### src/rtl/seq_mul.sv
// Bit-serial shift-add unsigned multiplier: multiplier bits arrive LSB first on test.
// Optional completion flag output `done` is enabled with `define SEQ_MUL_DONE_EN.
module seq_mul #(
  parameter int WIDTH = 8
) (
  input  logic               clk,
  input  logic               reset,
  input  logic               test,
  input  logic [WIDTH-1:0]   mul,
  input  logic [WIDTH-1:0]   b,
  output logic [2*WIDTH-1:0] prod
`ifdef SEQ_MUL_DONE_EN
  ,
  output logic               done
`endif
);

  localparam int CW = $clog2(WIDTH + 1);
  localparam logic [CW-1:0] CNT_LAST = CW'(WIDTH - 1);
  localparam logic [CW-1:0] CNT_DONE = CW'(WIDTH);

  logic [CW-1:0]        cnt;
  logic [WIDTH-1:0]     mcand;
  logic [WIDTH-1:0]     operand;
  logic [2*WIDTH-1:0]   addend;
  logic                 active;

  // b is a parallel copy of the multiplier kept only for interface compatibility.
  logic unused_b;
  assign unused_b = ^b;

  function automatic logic [2*WIDTH-1:0] weighted_addend(
    input logic [WIDTH-1:0] op,
    input logic [CW-1:0]    sh
  );
    return {{WIDTH{1'b0}}, op} << sh;
  endfunction

  always_comb begin
    active  = (cnt < CNT_DONE);
    operand = (cnt == '0) ? mul : mcand;
    addend  = weighted_addend(operand, cnt);
  end

  // Accumulate stage: state only moves while bits remain, so X on test is harmless afterwards.
  always_ff @(posedge clk) begin
    if (reset) begin
      prod  <= '0;
      cnt   <= '0;
      mcand <= '0;
    end else if (active) begin
      if (cnt == '0) begin
        mcand <= mul;
      end
      if (test) begin
        prod <= prod + addend;
      end
      cnt <= cnt + CW'(1);
    end
  end

`ifdef SEQ_MUL_DONE_EN
  always_ff @(posedge clk) begin
    if (reset) begin
      done <= 1'b0;
    end else if (cnt == CNT_LAST) begin
      done <= 1'b1;
    end
  end
`else
  logic unused_last;
  assign unused_last = ^CNT_LAST;
`endif

endmodule

### config.mk
export PLATFORM = asap7
export DESIGN_NAME = seq_mul
export DESIGN_NICKNAME = d
export VERILOG_FILES = /design/src/rtl/seq_mul.sv
export SDC_FILE = /design/constraint.sdc
export NUM_CORES = 1
export LEC_CHECK = 0
export ABC_AREA = 1
export BUFFER_PORTS_ARGS = -buffer_cell BUFx2_ASAP7_75t_R
export CORE_UTILIZATION = 45
export CORNER = TC
export CTS_BUF_LIST = BUFx8_ASAP7_75t_R
export CTS_CLUSTER_SIZE = 30
export DETAILED_ROUTE_END_ITERATION = 6
export PLACE_DENSITY = 0.68
export SETUP_SLACK_MARGIN = 10.0
export SYNTH_ARGS = -nofsm -noshare
export SYNTH_HDL_FRONTEND = slang
export SYNTH_SLANG_ARGS = --single-unit
export TNS_END_PERCENT = 50
### constraint.sdc
# times in ps, capacitances in fF
create_clock -name clk -period 485 [get_ports clk]
set_clock_uncertainty 5 [all_clocks]
set_input_delay 97 -clock clk [delete_from_list [all_inputs] [get_ports clk]]
set_output_delay 97 -clock clk [all_outputs]
set_load 10 [all_outputs]
### asap7_excerpts/config.mk
# Excerpt of asap7/config.mk
# The design's config.mk overrides what is set with ?=.
export DONT_USE_CELLS          = *x1p*_ASAP7* *xp*_ASAP7*
export DONT_USE_CELLS          += SDF* ICG*
export IO_PLACER_H             ?= M4
export IO_PLACER_V             ?= M5
export PLACE_DENSITY ?= 0.60
export MIN_ROUTING_LAYER       ?= M2
export MIN_CLK_ROUTING_LAYER   ?= M4
export MAX_ROUTING_LAYER       ?= M7
### asap7_excerpts/tech.lef
# Excerpt of asap7/lef/asap7_tech_1x_201209.lef
LAYER M2
  TYPE ROUTING ;
  DIRECTION HORIZONTAL ;
  WIDTH 0.018 ;
  PITCH 0.045 0.036 ;
END M2
LAYER M3
  TYPE ROUTING ;
  DIRECTION VERTICAL ;
  PITCH 0.036 ;
  WIDTH 0.018 ;
END M3
LAYER M4
  TYPE ROUTING ;
  DIRECTION HORIZONTAL ;
  PITCH 0.048 ;
  WIDTH 0.024 ;
END M4
LAYER M5
  TYPE ROUTING ;
  DIRECTION VERTICAL ;
  PITCH 0.048 ;
  WIDTH 0.024 ;
END M5
LAYER M6
  TYPE ROUTING ;
  DIRECTION HORIZONTAL ;
  PITCH 0.064 ;
  WIDTH 0.032 ;
END M6
LAYER M7
  TYPE ROUTING ;
  DIRECTION VERTICAL ;
  PITCH 0.064 ;
  WIDTH 0.032 ;
  TYPE ROUTING ;
  DIRECTION VERTICAL ;
END M7
# Excerpt of asap7/lef/asap7sc7p5t_28_R_1x_220121a.lef
SITE asap7sc7p5t
  CLASS CORE ;
  SIZE 0.054 BY 0.270 ;
END asap7sc7p5t
### asap7_excerpts/setRC.tcl
# Excerpt of asap7/setRC.tcl
# Resistance in kohm and capacitance in fF, per um of wire. Final timing uses extracted values instead.
set_layer_rc -layer M2 -resistance 4.62311E-02 -capacitance 1.84542E-01
set_layer_rc -layer M3 -resistance 3.63251E-02 -capacitance 1.53955E-01
set_layer_rc -layer M4 -resistance 2.03083E-02 -capacitance 1.89434E-01
set_layer_rc -layer M5 -resistance 1.93005E-02 -capacitance 1.71593E-01
set_layer_rc -layer M6 -resistance 1.18619E-02 -capacitance 1.76146E-01
set_layer_rc -layer M7 -resistance 1.25311E-02 -capacitance 1.47030E-01
set_wire_rc -signal -resistance 3.23151E-02 -capacitance 1.73323E-01
set_wire_rc -clock -resistance 5.13971E-02 -capacitance 1.44549E-01
### asap7_excerpts/cells.lib
/* An excerpt, not the whole library; the values are those that the flow read. Cells: for some kinds
   of gate, the type with the most total area after synthesis of the first run. Some cells of the
   worst setup path after layout of the first run are included. Delay tables are given for some arcs
   of that path, cut to the rows and columns near its slews and loads. The other tables are samples,
   cut to their first index points. Units and nominal conditions, the same in each file, are given
   once. Everything else is left out. */
/* asap7/lib/NLDM/asap7sc7p5t_AO_RVT_TT_nldm_211120.lib.gz */
library (asap7sc7p5t_AO_RVT_TT_nldm_211120) {
  delay_model : table_lookup;
  capacitive_load_unit (1,ff);
  leakage_power_unit : "1pW";
  time_unit : "1ps";
  voltage_unit : "1V";
  input_threshold_pct_fall : 50;
  input_threshold_pct_rise : 50;
  nom_temperature : 25;
  nom_voltage : 0.7;
  output_threshold_pct_fall : 50;
  output_threshold_pct_rise : 50;
  slew_lower_threshold_pct_fall : 10;
  slew_lower_threshold_pct_rise : 10;
  slew_upper_threshold_pct_fall : 90;
  slew_upper_threshold_pct_rise : 90;
  operating_conditions (PVT_0P7V_25C) {
    process : 1;
    temperature : 25;
    voltage : 0.7;
  }
  lu_table_template (delay_template_7x7_x1) {
    variable_1 : input_net_transition;
    variable_2 : total_output_net_capacitance;
  }
  cell (AO21x2_ASAP7_75t_R) {
    area : 0.10206;
    pin (Y) {
      direction : output;
      function : "(A1 * A2) + (B)";
      timing () {
        related_pin : "A1";
        timing_sense : positive_unate;
        timing_type : combinational;
        cell_fall (delay_template_7x7_x1) {
          index_1 ("10, 20, 40, 80");
          index_2 ("2.88, 5.76");
          values ( \
            "29.1681, 34.9186", \
            "32.4551, 38.2093", \
            "38.66, 44.4161", \
            "48.2551, 54.2084" \
          );
        }
      }
    }
    pin (A1) {
      direction : input;
      capacitance : 0.556339;
    }
    pin (A2) {
      direction : input;
      capacitance : 0.5718;
    }
    pin (B) {
      direction : input;
      capacitance : 0.572446;
    }
  }
  cell (AOI21x1_ASAP7_75t_R) {
    area : 0.11664;
    leakage_power () {
      value : 126.959;
    }
    pin (Y) {
      direction : output;
      function : "(!A1 * !B) + (!A2 * !B)";
    }
    pin (A1) {
      direction : input;
      capacitance : 1.11252;
    }
    pin (A2) {
      direction : input;
      capacitance : 0.963289;
    }
    pin (B) {
      direction : input;
      capacitance : 1.13437;
    }
  }
}
/* asap7/lib/NLDM/asap7sc7p5t_OA_RVT_TT_nldm_211120.lib.gz */
library (asap7sc7p5t_OA_RVT_TT_nldm_211120) {
  lu_table_template (delay_template_7x7_x1) {
    variable_1 : input_net_transition;
    variable_2 : total_output_net_capacitance;
  }
  cell (OAI21x1_ASAP7_75t_R) {
    area : 0.11664;
    leakage_power () {
      value : 140.085;
    }
    pin (Y) {
      direction : output;
      function : "(!A1 * !A2) + (!B)";
      timing () {
        related_pin : "A2";
        timing_sense : negative_unate;
        timing_type : combinational;
        cell_fall (delay_template_7x7_x1) {
          index_1 ("10, 20, 40");
          index_2 ("0.72, 1.44, 2.88");
          values ( \
            "9.15038, 11.2579, 15.4091", \
            "11.1191, 13.4981, 17.8524", \
            "14.0621, 16.9359, 21.9755" \
          );
        }
      }
    }
    pin (A1) {
      direction : input;
      capacitance : 1.1124;
    }
    pin (A2) {
      direction : input;
      capacitance : 0.952497;
    }
    pin (B) {
      direction : input;
      capacitance : 1.25069;
    }
  }
}
/* asap7/lib/NLDM/asap7sc7p5t_SEQ_RVT_TT_nldm_220123.lib */
library (asap7sc7p5t_SEQ_RVT_TT_nldm_220123) {
  lu_table_template (delay_template_7x7) {
    variable_1 : input_net_transition;
    variable_2 : total_output_net_capacitance;
  }
  power_lut_template (passive_power_template_7x1) {
    variable_1 : input_transition_time;
  }
  cell (DFFHQNx1_ASAP7_75t_R) {
    area : 0.2916;
    leakage_power () {
      value : 229.737;
    }
    pin (QN) {
      direction : output;
      function : "IQN";
      timing () {
        related_pin : "CLK";
        timing_sense : non_unate;
        timing_type : rising_edge;
        cell_rise (delay_template_7x7) {
          index_1 ("10, 20, 40");
          index_2 ("1.44, 2.88");
          values ( \
            "53.4897, 61.4278", \
            "56.7494, 64.6866", \
            "62.1524, 70.0953" \
          );
        }
      }
    }
    pin (CLK) {
      direction : input;
      capacitance : 0.474736;
      internal_power () {
        when : "(!D * !QN)";
        fall_power (passive_power_template_7x1) {
          index_1 ("5, 10");
          values ( \
            "0.573837, 0.570405" \
          );
        }
      }
    }
    pin (D) {
      direction : input;
      capacitance : 0.558822;
    }
    ff (IQN,IQNN) {
      clocked_on : "CLK";
      next_state : "!D";
    }
  }
}
/* asap7/lib/NLDM/asap7sc7p5t_SIMPLE_RVT_TT_nldm_211120.lib.gz */
library (asap7sc7p5t_SIMPLE_RVT_TT_nldm_211120) {
  lu_table_template (delay_template_7x7_x1) {
    variable_1 : input_net_transition;
    variable_2 : total_output_net_capacitance;
  }
  cell (AND2x2_ASAP7_75t_R) {
    area : 0.08748;
    pin (Y) {
      direction : output;
      function : "(A * B)";
      timing () {
        related_pin : "B";
        timing_sense : positive_unate;
        timing_type : combinational;
        cell_rise (delay_template_7x7_x1) {
          index_1 ("20, 40, 80");
          index_2 ("5.76, 11.52");
          values ( \
            "33.958, 45.7099", \
            "39.2134, 50.9233", \
            "46.0417, 57.8838" \
          );
        }
      }
    }
    pin (A) {
      direction : input;
      capacitance : 0.483326;
    }
    pin (B) {
      direction : input;
      capacitance : 0.526322;
    }
  }
  cell (NAND2x1_ASAP7_75t_R) {
    area : 0.08748;
    pin (Y) {
      direction : output;
      function : "(!A) + (!B)";
      timing () {
        related_pin : "A";
        timing_sense : negative_unate;
        timing_type : combinational;
        cell_fall (delay_template_7x7_x1) {
          index_1 ("20, 40, 80");
          index_2 ("1.44, 2.88");
          values ( \
            "13.1409, 17.5877", \
            "16.3091, 21.5071", \
            "20.5129, 27.1652" \
          );
        }
      }
    }
    pin (A) {
      direction : input;
      capacitance : 0.990183;
    }
    pin (B) {
      direction : input;
      capacitance : 0.990331;
    }
  }
  cell (NOR2x1_ASAP7_75t_R) {
    area : 0.08748;
    leakage_power () {
      value : 82.0628;
    }
    pin (Y) {
      direction : output;
      function : "(!A * !B)";
      timing () {
        related_pin : "A";
        timing_sense : negative_unate;
        timing_type : combinational;
        cell_fall (delay_template_7x7_x1) {
          index_1 ("40, 80");
          index_2 ("1.44, 2.88, 5.76, 11.52");
          values ( \
            "21.9899, 28.065, 37.7846, 56.781", \
            "29.4085, 37.7984, 50.833, 71.2877" \
          );
        }
      }
    }
    pin (A) {
      direction : input;
      capacitance : 1.00136;
    }
    pin (B) {
      direction : input;
      capacitance : 1.01718;
    }
  }
}
### Word level (Yosys, flattened, before mapping)

Cells that the tools add are included.

* $add $sub $neg: 2
* order comparisons: 1
* shifts and indexed selects: 1
* mux-type cells: 1
* reductions and logical operators: 2

Operators by type and width (count)
* adder 16 bit: 1
* << shifter 8 x 4 -> 16 bit: 1
* two-way mux 8 bit: 1
* adder 4 x 1 -> 4 bit, second input constant: 1
* logical NOT 4 bit: 1
* < comparator 4 bit, second input constant: 1
* AND reduction 2 bit: 1

* flip-flop bits (word level): 28
* logic and storage cells: 10

### Longest topological paths before layout

Gate-level depths: netlist of the first run.

* depth in word-level cells: 4
* gate-level depth with buffers: 17
* gate-level depth less buffers: 16

### Worst setup path before layout of the first run

No wires, ideal clock.

* kind: reg-to-reg
* start: register cnt[0]
* end: register prod[14]
* setup time: 20.6 ps
* arrival: 409.2 ps
* setup slack: 50.2 ps
* cell stages (with the launch flop): 17
* cells stage by stage: DFFHQNx1 > BUFx12f > NAND2x2 > NOR2x2 > NAND2x2 > AOI21x1 > OAI21x1 > NOR2x1 > FAx1 > INVx1 > NAND3x1 > AOI21x1 > AOI21x1 > NOR3x1 > NOR2x1 > AOI21x1 > AOI21x1

* longest elaborated chain between the ends: 4
* elaborated cells on any way between the ends: 6

RTL lines
* from (decl): line 22 `logic [CW-1:0] cnt;`
* from (signal assigned): line 58 `cnt <= cnt + CW'(1);`
* logical NOT 4 bit: line 41 `operand = (cnt == '0) ? mul : mcand;`
* two-way mux 8 bit
* << shifter 8 x 4 -> 16 bit: line 36 `return {{WIDTH{1'b0}}, op} << sh;`
* adder 16 bit: line 56 `prod <= prod + addend;`
* to (signal assigned): line 56
* to (decl): line 11 `output logic [2*WIDTH-1:0] prod`

Parallel ways exist; a longest one is shown, timed or not.
A chain may end at the register's enable or synchronous reset.

### Worst setup path after layout of the first run

* start: register cnt[2]
* end: register prod[14]

The elaborated chain is that of the path after synthesis.

### Use of the excerpt's cells after synthesis of the first run

Cells by type
* DFFHQNx1: count 28, area 8.165 um2
* AOI21x1: count 63, area 7.348 um2
* OAI21x1: count 53, area 6.182 um2
* NOR2x1: count 44, area 3.849 um2
* NAND2x1: count 35, area 3.062 um2
* AND2x2: count 9, area 0.787 um2
* AO21x2: count 1, area 0.102 um2
* types not in the excerpt (24): count 189, area 16.709 um2
* total: count 422, area 46.204 um2

### Slew, load and delay along the final worst setup path of the first run

With extracted wires. A load is pins plus wire; the timer also models wire resistance, so a delay can differ from the table's value at that load.

* kind: reg-to-reg
* launch clock arrival: 48.7 ps

Arcs
* DFFHQNx1: pins CLK to QN, transitions rise to rise, input wire delay 0.0 ps, slew at the input 20.9 ps, output load 2.82 fF, arc delay 64.5 ps
* BUFx3: pins A to Y, transitions rise to rise, input wire delay 0.2 ps, slew at the input 37.0 ps, output load 12.14 fF, arc delay 39.3 ps
* AND2x2: pins B to Y, transitions rise to rise, input wire delay 0.2 ps, slew at the input 42.1 ps, output load 5.87 fF, arc delay 39.6 ps
* NAND2x1: pins A to Y, transitions rise to fall, input wire delay 0.6 ps, slew at the input 31.9 ps, output load 2.19 fF, arc delay 17.5 ps
* NOR2x1: pins B to Y, transitions fall to rise, input wire delay 0.1 ps, slew at the input 19.9 ps, output load 1.72 fF, arc delay 16.9 ps
* OAI21x1: pins A2 to Y, transitions rise to fall, input wire delay 0.1 ps, slew at the input 21.5 ps, output load 2.23 fF, arc delay 16.1 ps
* AOI21x1: pins A2 to Y, transitions fall to rise, input wire delay 0.2 ps, slew at the input 32.1 ps, output load 3.73 fF, arc delay 29.0 ps
* OAI21x1: pins A1 to Y, transitions rise to fall, input wire delay 0.5 ps, slew at the input 41.7 ps, output load 2.48 fF, arc delay 20.0 ps
* AO21x2: pins A1 to Y, transitions fall to fall, input wire delay 0.3 ps, slew at the input 28.1 ps, output load 3.31 fF, arc delay 35.7 ps
* NAND2x1: pins B to Y, transitions fall to rise, input wire delay 0.3 ps, slew at the input 18.2 ps, output load 4.63 fF, arc delay 28.7 ps
* NOR2x1: pins A to Y, transitions rise to fall, input wire delay 0.6 ps, slew at the input 48.9 ps, output load 3.11 fF, arc delay 30.9 ps
* NAND2x1: pins A to Y, transitions fall to rise, input wire delay 0.3 ps, slew at the input 34.1 ps, output load 2.38 fF, arc delay 27.6 ps
* NOR3x1: pins A to Y, transitions rise to fall, input wire delay 0.2 ps, slew at the input 31.9 ps, output load 2.63 fF, arc delay 23.7 ps
* NOR2x1: pins A to Y, transitions fall to rise, input wire delay 0.4 ps, slew at the input 30.3 ps, output load 1.00 fF, arc delay 16.5 ps
* AOI21x1: pins A2 to Y, transitions rise to fall, input wire delay 0.1 ps, slew at the input 16.9 ps, output load 1.03 fF, arc delay 11.3 ps
* AOI21x1: pins A2 to Y, transitions fall to rise, input wire delay 0.1 ps, slew at the input 37.7 ps, output load 0.70 fF, arc delay 17.2 ps

* arrival: 487.5 ps
* data required time: 518.2 ps
* setup slack: 30.7 ps

==> impl_metrics.tcl, run 1 <==
set metrics [dict create \
    status "complete, no violations" \
    worstReg2RegEnd "prod[14]" \
    drt-pass1-iter-count 3 \
    p_total_w 0.000263 \
    drt-vias-per-instance 6.42 \
    grt_pass1_wl_um 1460 \
    worstSetupPathType "flip-flop to flip-flop" \
    required_ps 518 \
    cts.reportedPaths.clkPinSlew_ps 21 \
    routed_wl_um 852 \
    final_util 0.501 \
    timing.rr.start "cnt[2]" \
    slew_headroom 0.428 \
    synthesis.nets 442 \
    p_leak_nw 42.4 \
    critPathMaxFanout 10 \
    port_buffers 26 \
    cp.arrival_ps 487 \
    dr.first_iter.drc_count 57 \
    ys_seq_area_frac 0.177 \
    rsz0062_at_grt "no" \
    fin_tns_setup_ps 0 \
    reg2reg_depth 15 \
    worstSetupEndpoint "prod[14]" \
    synth.avg_cell_area_sq_um 0.109 \
    setup_ws_ps 30.7 \
    worstHoldPathCells 1 \
    cts_made_buffers 3 \
    nets 470 \
    clock_latency_ps 49 \
    hold_viol 0 \
    layout_min_cycle_time_ps 454 \
    detail-route-antenna-nets 0 \
    fp.dieH_um 12.1 \
    wl_per_cell_um 1.63 \
    stdcell_count 523 \
    drv_slew 0 \
    max_freq_mhz 2200 \
    layout-drive-gt1-share 0.234 \
    ys_warn_count 1 \
    tritoncts "built" \
    ctsLongestPathBuffers 2 \
    syn_area_sq_um 46.2 \
    dp_hpwl_um 713 \
    cts.sinks 28 \
    hold_path_class "flip-flop to flip-flop" \
    setup_viol 0 \
    clock-root-buffer "BUFx8" \
    synth_cell_types 31 \
    max-cap-violations 0 \
    fill_cells 563 \
    grt_pass1_vias 3188 \
    crit_chain "BUFx3 > AND2x2 > NAND2x1 > NOR2x1 > OAI21x1 > AOI21x1 > OAI21x1 > AO21x2 > NAND2x1 > NOR2x1 > NAND2x1 > NOR3x1 > NOR2x1 > AOI21x1 > AOI21x1" \
    drcViolationCount 0 \
    rows 37 \
    start_kind "flip-flop" \
    synthCells 422 \
    htreeDepth 1 \
    rrSetupSlack_ps 31 \
    dp_slack_ps 26.6 \
    ios 35 \
    track_usage 0.0751 \
    vias 3359 \
    cpPeakStageDelay_ps 65 \
    power_density_mw_per_mm2 5200 \
    crit_path_start "cnt[2]" \
    dieArea_sq_um 147 \
    crit_slowest_cell "DFFHQNx1" \
    irDropWorstVdd_mv 2.09 \
    gp_congestion 0.567 \
    start_util 0.458 \
    die_w_um 12.1 \
    placed_cells 519 \
    cts_setup_buffers 0 \
    tightest_slew_ps 183 \
    period_share 0.937 \
    grt_max_degree 22 \
    coreArea_sq_um 101 \
    area_growth_pct 9.28 \
    ys_ff_latch 28 \
    endpoint_kind "flip-flop" \
    diodes 0 \
    grt-ovfl-total 0 \
]
[critical path, delay by kind of cell, from the launching register on]
family,cells,cell delay [ps]
AND/OR/NAND/NOR,8,202
buffers and inverters,1,39
flip-flops,1,65
AO/OA/AOI/OAI,6,129
[synth_stat cells (all sizes together)]
cell    instances  area (sq um)
OA211           1         0.117
FA              1         0.204
AND3            7         0.612
NOR2           47          4.29
AOI211          1         0.175
NOR3            8          1.28
OR2             1        0.0875
XOR2           16          2.60
AND2            9         0.787
AOI21          63          7.35
AO21           17          1.50
BUF            14          1.44
OR3             1        0.0875
OAI21          53          6.18
OAI22           1         0.146
NAND3           7          1.12
INV            81          3.59
MAJ             1         0.131
NAND2          40          3.79
OA21           25          2.55
DFFHQN         28          8.16
[metal layers]
metal | global-route usage | wire length (um) | part of all wire | vias up
M1 | - | - | - | 1406
M2 | 0.175 | 348 | 0.41 | 1822
M3 | 0.157 | 440 | 0.52 | 107
M4 | 0.0107 | 44 | 0.052 | 24
M5 | 0.0200 | 18 | 0.021 | 0
M6 | 0 | 0 | 0 | 0
M7 | 0 | 0 | 0 | -
[report_power, final]
group	leakage, nW	total, W	switching, W	internal, W
registers	6.31	0.0000811	0.00000516	0.0000760
clock network	0.955	0.0000521	0.0000240	0.0000281
logic	35.1	0.000130	0.0000826	0.0000469
[cell families after synthesis]
kind of cell               synth area share
xor gates and xnor gates             0.0562
buffers and inverters                 0.109
DFF                                   0.177
and+or+nand+nor                       0.261
AOI/OAI and AO/OA                     0.390
adders and majority gates           0.00726
[layout make-up]
cell class / count / area, sq um / share of cell area
repair buffers: 37 / 2.86 / 0.0566
well taps: 74 / 2.16 / 0.0427
inverters: 81 / 3.60 / 0.0713
clock buffers: 4 / 0.700 / 0.0139
multi-input cells: 299 / 33.0 / 0.654
flip-flops and latches: 28 / 8.16 / 0.162
[stage by stage]
step                      cell area, sq um  hold slack, ps
after floorplan                       46.2            46.4
after global placement                49.8            47.6
after detailed placement              49.8            48.5
after CTS                             50.5            48.8
after global routing                  50.5            49.9
final                                 50.5            48.7
[flip-flops by register name, summed over array words and instances, names as in the netlist]
signal,count
cnt,4
mcand,8
prod,16
[worst min-delay path by stage]
stage                  from      end  slack [ps]
global route        prod[1]  prod[1]          50
detailed placement  prod[1]  prod[1]          49
CTS                 prod[1]  prod[1]          49
floorplan           prod[1]  prod[1]          46
finish              prod[1]  prod[1]          49
global placement    prod[1]  prod[1]          48
[what timing repair did]
item,CTS,global route
setup endpoints to repair,0,1
hold buffers,0,0
resized for setup,0,1
[cell usage in the layout (no fill, tap or decap)]
cell type,Yosys,routed
INVx1,78,77
AOI21x1,63,63
OAI21x1,53,53
NOR2x1,44,44
NAND2x1,35,35
DFFHQNx1,28,28
BUFx2,6,26
OA21x2,25,25
AO21x1,16,16
XOR2x2,14,14
BUFx3,3,11
AND2x2,9,9
NOR3x1,8,8
AND3x1,7,7
NAND3x1,7,7
NAND2x2,5,5
INVx2,3,4
BUFx8,0,4
NOR2x2,3,3
XOR2x1,2,2
AO21x2,1,1
OR3x1,1,1
OR2x2,1,1
OA211x2,1,1
AOI211x1,1,1
MAJx2,1,1
OAI22x1,1,1
FAx1,1,1
Power figures use the tool's default switching activity.
==> inputs of run 2 (changes only) <==
- clock period: 485 -> 484 ps (I/O delays scaled with it)
==> run 2 against run 1 <==
Against the previous run:
- non-clock buffer count unchanged
- sequential power about the same
- cell count unchanged
- highest routed layer unchanged
- count of clock-buffer cells in the layout unchanged
- setup slack got worse by 1.8 ps
- largest cell class unchanged
- via count decreased by 1.3%
- register-to-register slack got worse by 2 ps
- fmax decreased by 0.19%
- routed wire length decreased by 0.70%
- worst hold slack about the same
==> impl_metrics.tcl, run 2 (synthesis gave the netlist of run 1 again) <==
set metrics [dict create \
    combPwrFrac 0.494 \
    cts.sinks 28 \
    seqPwrFrac 0.309 \
    grt-ovfl-total 0 \
    ff_latch_area_sq_um 8.16 \
    fp.dieH_um 12.1 \
    cts_made_buffers 3 \
    slew_headroom 0.417 \
    use_m4 0.0124 \
    cpPeakStageDelay_ps 64 \
    global_route.peak_usage_layer "M2" \
    gp_congestion 0.566 \
    dieArea_sq_um 147 \
    clock_latency_ps 48 \
    crit_chain "BUFx3 > AND2x2 > NAND2x1 > NOR2x1 > OAI21x1 > AOI21x1 > OAI21x1 > AO21x2 > NAND2x1 > INVx1 > OAI21x1 > NOR2x1 > NAND3x1 > NAND2x1 > AOI21x1 > AOI21x1" \
    crit_slowest_cell "DFFHQNx1" \
    detail-route-antenna-nets 0 \
    cp.buffers_inverters 2 \
    start_kind "flip-flop" \
    start_util 0.458 \
    irDropWorstVdd_mv 1.83 \
    rrSetupSlack_ps 29 \
    p_total_w 0.000263 \
    htreeDepth 1 \
    dr.first_iter.drc_count 31 \
    max_freq_mhz 2200 \
    drcViolationCount 0 \
    clock-root-buffer "BUFx8" \
    area_growth_pct 9.28 \
    wl_per_cell_um 1.62 \
    fin_tns_setup_ps 0 \
    setup_viol 0 \
    dp_hpwl_um 711 \
    routed_wl_um 846 \
    layout_commonest_cell "INVx1" \
    p_sw_frac 0.424 \
    worstHoldPathCells 1 \
    endpoint_kind "flip-flop" \
    rsz0062_at_grt "no" \
    reg.largest.list "prod: 16 flops, mcand: 8 flops, cnt: 4 flops" \
    internal_power_w 0.000151 \
    regMostFlops "prod" \
    cts.reportedPaths.clkPinSlew_ps 20 \
    p_switching_w 0.000111 \
    tightest_slew_ps 187 \
    port_buffers 26 \
    pwr-share-clk 0.197 \
    grt_pass1_wl_um 1440 \
    p_leak_nw 42.4 \
    hold_path_class "flip-flop to flip-flop" \
    ios 35 \
    drv_slew 0 \
    worstSetupEndpoint "prod[13]" \
    tritoncts "built" \
    worstSetupPathType "flip-flop to flip-flop" \
    m3_usage 0.156 \
    dp_slack_ps 24.7 \
    hold_viol 0 \
    setup_ws_ps 28.9 \
    status "complete, no violations" \
    use_m2 0.171 \
    drt-pass1-iter-count 3 \
    die_w_um 12.1 \
    worstReg2RegEnd "prod[13]" \
    period_share 0.940 \
    largest_reg_flops 16 \
    critPathMaxFanout 10 \
    diodes 0 \
    crit_path_start "cnt[2]" \
    reg2reg_depth 16 \
    multi_input_area_sq_um 33.0 \
    ctsLongestPathBuffers 2 \
    max-cap-violations 0 \
    cp.depth 16 \
    nets 470 \
    timing.rr.start "cnt[2]" \
    grt_max_degree 22 \
    coreArea_sq_um 101 \
    layout-drive-gt1-share 0.234 \
    vias 3316 \
    grt_pass1_vias 3192 \
    cts_setup_buffers 0 \
    required_ps 515 \
    power_density_mw_per_mm2 5210 \
    track_usage 0.0738 \
    cp.arrival_ps 486 \
    drt-vias-per-instance 6.34 \
    final_cell_mix "77 x INVx1, 63 x AOI21x1, 53 x OAI21x1" \
    fill_cells 573 \
    critPathTopFamily "simple AND/OR/NAND/NOR gates" \
    layout_min_cycle_time_ps 455 \
    rows 37 \
]
==> run 2: cell type report <==
cell class	count	area share
tap	74	0.0427
multi-input combinational	299	0.654
clock buffer	4	0.0139
timing repair buffer	37	0.0566
sequential	28	0.162
inverter	81	0.0713
==> run 2: layer usage <==
| layer | vias up | wire length (um) |
|---|---|---|
| M1 | 1407 | - |
| M2 | 1785 | 342 |
| M3 | 105 | 433 |
| M4 | 19 | 51 |
| M5 | 0 | 18 |
| M6 | 0 | 0 |
| M7 | - | 0 |
==> run 2: how the worst min path moves through the flow <==
stage	start	endpoint	slack, ps
2_1_floorplan	prod[1]	prod[1]	46
4_1_cts	prod[1]	prod[1]	49
3_3_place_gp	prod[1]	prod[1]	48
3_5_place_dp	prod[1]	prod[1]	49
6_report	prod[1]	prod[1]	49
5_1_grt	prod[1]	prod[1]	50
==> run 2: repair_timing <==
action / CTS / global route
resized for setup: 0 / 1
hold buffers: 0 / 0
endpoints found under the setup margin: 0 / 1
==> run 2: per-stage QoR <==
step                hold WS (ps)  cell area, sq um  utilization  std cells
finish                      48.8              50.5        0.501        523
global route                50.1              50.5        0.501        523
CTS                         48.8              50.5        0.500        523
detailed placement          48.5              49.8        0.493        519
global placement            47.6              49.8        0.493        519
floorplan                   46.4              46.2            -        422
==> run 2: power groups by stage <==
stage / logic [W] / registers (W) / clock network [W]
floorplan: 0.000117 / 0.0000830 / 0
detailed placement: 0.000130 / 0.0000840 / 0
global placement: 0.000130 / 0.0000839 / 0
finish: 0.000130 / 0.0000813 / 0.0000517
CTS: 0.000131 / 0.0000814 / 0.0000531
global route: 0.000136 / 0.0000817 / 0.0000549
==> inputs of run 3 (changes only) <==
- CORE_UTILIZATION: 45 -> 30
- PLACE_DENSITY: 0.68 -> 0.51
==> run 3 against run 2 <==
Against the previous run:
- clock power up 2%
- largest power group unchanged
- setup slack gained 2.1 ps
- core utilization fell by 16 points
- global-route usage down 1.6 points
- sequential cell count is the same
- non-clock buffer count increased by 7
- worst hold slack lost 0.78 ps
- power is 1.9% higher
- fmax up 0.46%
- combinational power is 3% higher
- cell count grew 4.4%
- die area grew 41%
==> impl_metrics.tcl, run 3 (synthesis gave the netlist of run 1 again) <==
set metrics [dict create \
    pwr-share-clk 0.196 \
    dp_hpwl_um 800 \
    p_leak_nw 44.5 \
    cp.arrival_ps 484 \
    start_kind "flip-flop" \
    combPwrFrac 0.500 \
    internal_power_w 0.000154 \
    placed_cells 536 \
    seqPwrFrac 0.304 \
    tightest_slew_ps 190 \
    detail-route-antenna-nets 0 \
    layout_commonest_cell "INVx1" \
    hold_path_class "flip-flop to flip-flop" \
    layout_min_cycle_time_ps 453 \
    grt_max_degree 22 \
    track_usage 0.0574 \
    endpoint_kind "flip-flop" \
    wl_m4_um 47 \
    clock_latency_ps 49 \
    htreeDepth 1 \
    final_cell_mix "78 x INVx1, 63 x AOI21x1, 53 x OAI21x1" \
    wl_m2_um 418 \
    port_buffers 26 \
    rsz0062_at_grt "no" \
    grt_pass1_vias 3138 \
    cts_made_buffers 3 \
    setup_viol 0 \
    routed_wl_um 947 \
    p_switching_w 0.000114 \
    grt-ovfl-total 0 \
    nets 477 \
    period_share 0.936 \
    slew_headroom 0.407 \
    hold_viol 0 \
    max-cap-violations 0 \
    diodes 0 \
    start_util 0.308 \
    p_sw_frac 0.425 \
    drt-pass1-iter-count 2 \
    gp_congestion 0.556 \
    p_total_w 0.000268 \
    regMostFlops "prod" \
    worstSetupPathType "flip-flop to flip-flop" \
    die_w_um 14.4 \
    largest_reg_flops 16 \
    power_density_mw_per_mm2 5160 \
    ctsLongestPathBuffers 2 \
    coreArea_sq_um 150 \
    stdcell_count 546 \
    cts.reportedPaths.clkPinSlew_ps 21 \
    dieArea_sq_um 208 \
    fin_tns_setup_ps 0 \
    grt_pass1_wl_um 1540 \
    drcViolationCount 0 \
    reg.largest.list "prod: 16 flops, mcand: 8 flops, cnt: 4 flops" \
    area_growth_pct 12.3 \
    vias 3391 \
    wl_per_cell_um 1.73 \
    irDropWorstVdd_mv 2.03 \
    cts.sinks 28 \
    postCtsHoldBufs 0 \
    required_ps 515 \
    drv_slew 0 \
    dr.first_iter.drc_count 32 \
    critPathMaxFanout 7 \
    fp.dieH_um 14.4 \
    ios 35 \
    drt-vias-per-instance 6.21 \
    tritoncts "built" \
    wl_m3_um 472 \
    status "complete, no violations" \
    layout-drive-gt1-share 0.243 \
    rows 45 \
    clock-root-buffer "BUFx8" \
    max_freq_mhz 2210 \
]
## run 3: changes by cell type in the layout (fill, tap and decap cells not counted), sizes merged
cell	delta
BUF	+7
## run 3: per-stage QoR
stage               setup slack, ps  utilization  hold slack (ps)  area (sq um)
floorplan                      49.2            -             46.4          46.2
global placement               23.2        0.335             47.7          50.4
detailed placement             19.4        0.335             48.1          50.4
CTS                            20.5        0.340             48.3          51.1
global route                   10.6        0.345             48.8          51.9
finish                         30.9        0.345             48.0          51.9
## run 3: worst max-delay path, cell delays in order (launching register included)
cell      delay, ps
DFFHQNx1         67
NAND2x2          25
BUFx6f           29
BUFx3            26
OAI21x1          19
INVx1            15
OAI21x1          19
AOI21x1          19
OAI21x1          24
AO21x2           32
NAND2x1          23
INVx1            18
OAI21x1          22
NOR2x1           24
NAND3x1          20
NAND2x1          19
AOI21x1          12
AOI21x1          17
## run 3: repair_timing
action	in CTS	in global routing
resized for setup	0	9
setup buffers	0	6
endpoints found under the setup margin	0	4
## run 3: layout make-up
cell class	count	area, sq um
Tap cell	90	2.62
Sequential cell	28	8.16
Fill cell	781	98.3
Multi-Input combinational cell	299	33.0
Inverter	81	3.59
Clock buffer	4	0.700
Timing Repair Buffer	44	3.82
## run 3: metal layers
layer / part of all wire / track usage
M5: 0.0095 / 0.00572
M3: 0.50 / 0.116
M7: 0 / 0
M6: 0 / 0
M2: 0.44 / 0.140
M4: 0.050 / 0.0146
## run 3: final timing paths
check	from	end	slack (ps)	depth (start not counted)
min reg2reg	prod[1]	prod[1]	48	1
max reg2reg	cnt[3]	prod[13]	31	17
max	cnt[3]	prod[13]	31	17
min	prod[1]	prod[1]	48	1
## run 3: power groups by stage
stage	Sequential [W]	Clock (W)	Combinational, W
finish	0.0000814	0.0000525	0.000134
global route	0.0000819	0.0000558	0.000141
CTS	0.0000815	0.0000541	0.000132
detailed placement	0.0000841	0	0.000132
global placement	0.0000841	0	0.000131
floorplan	0.0000830	0	0.000117
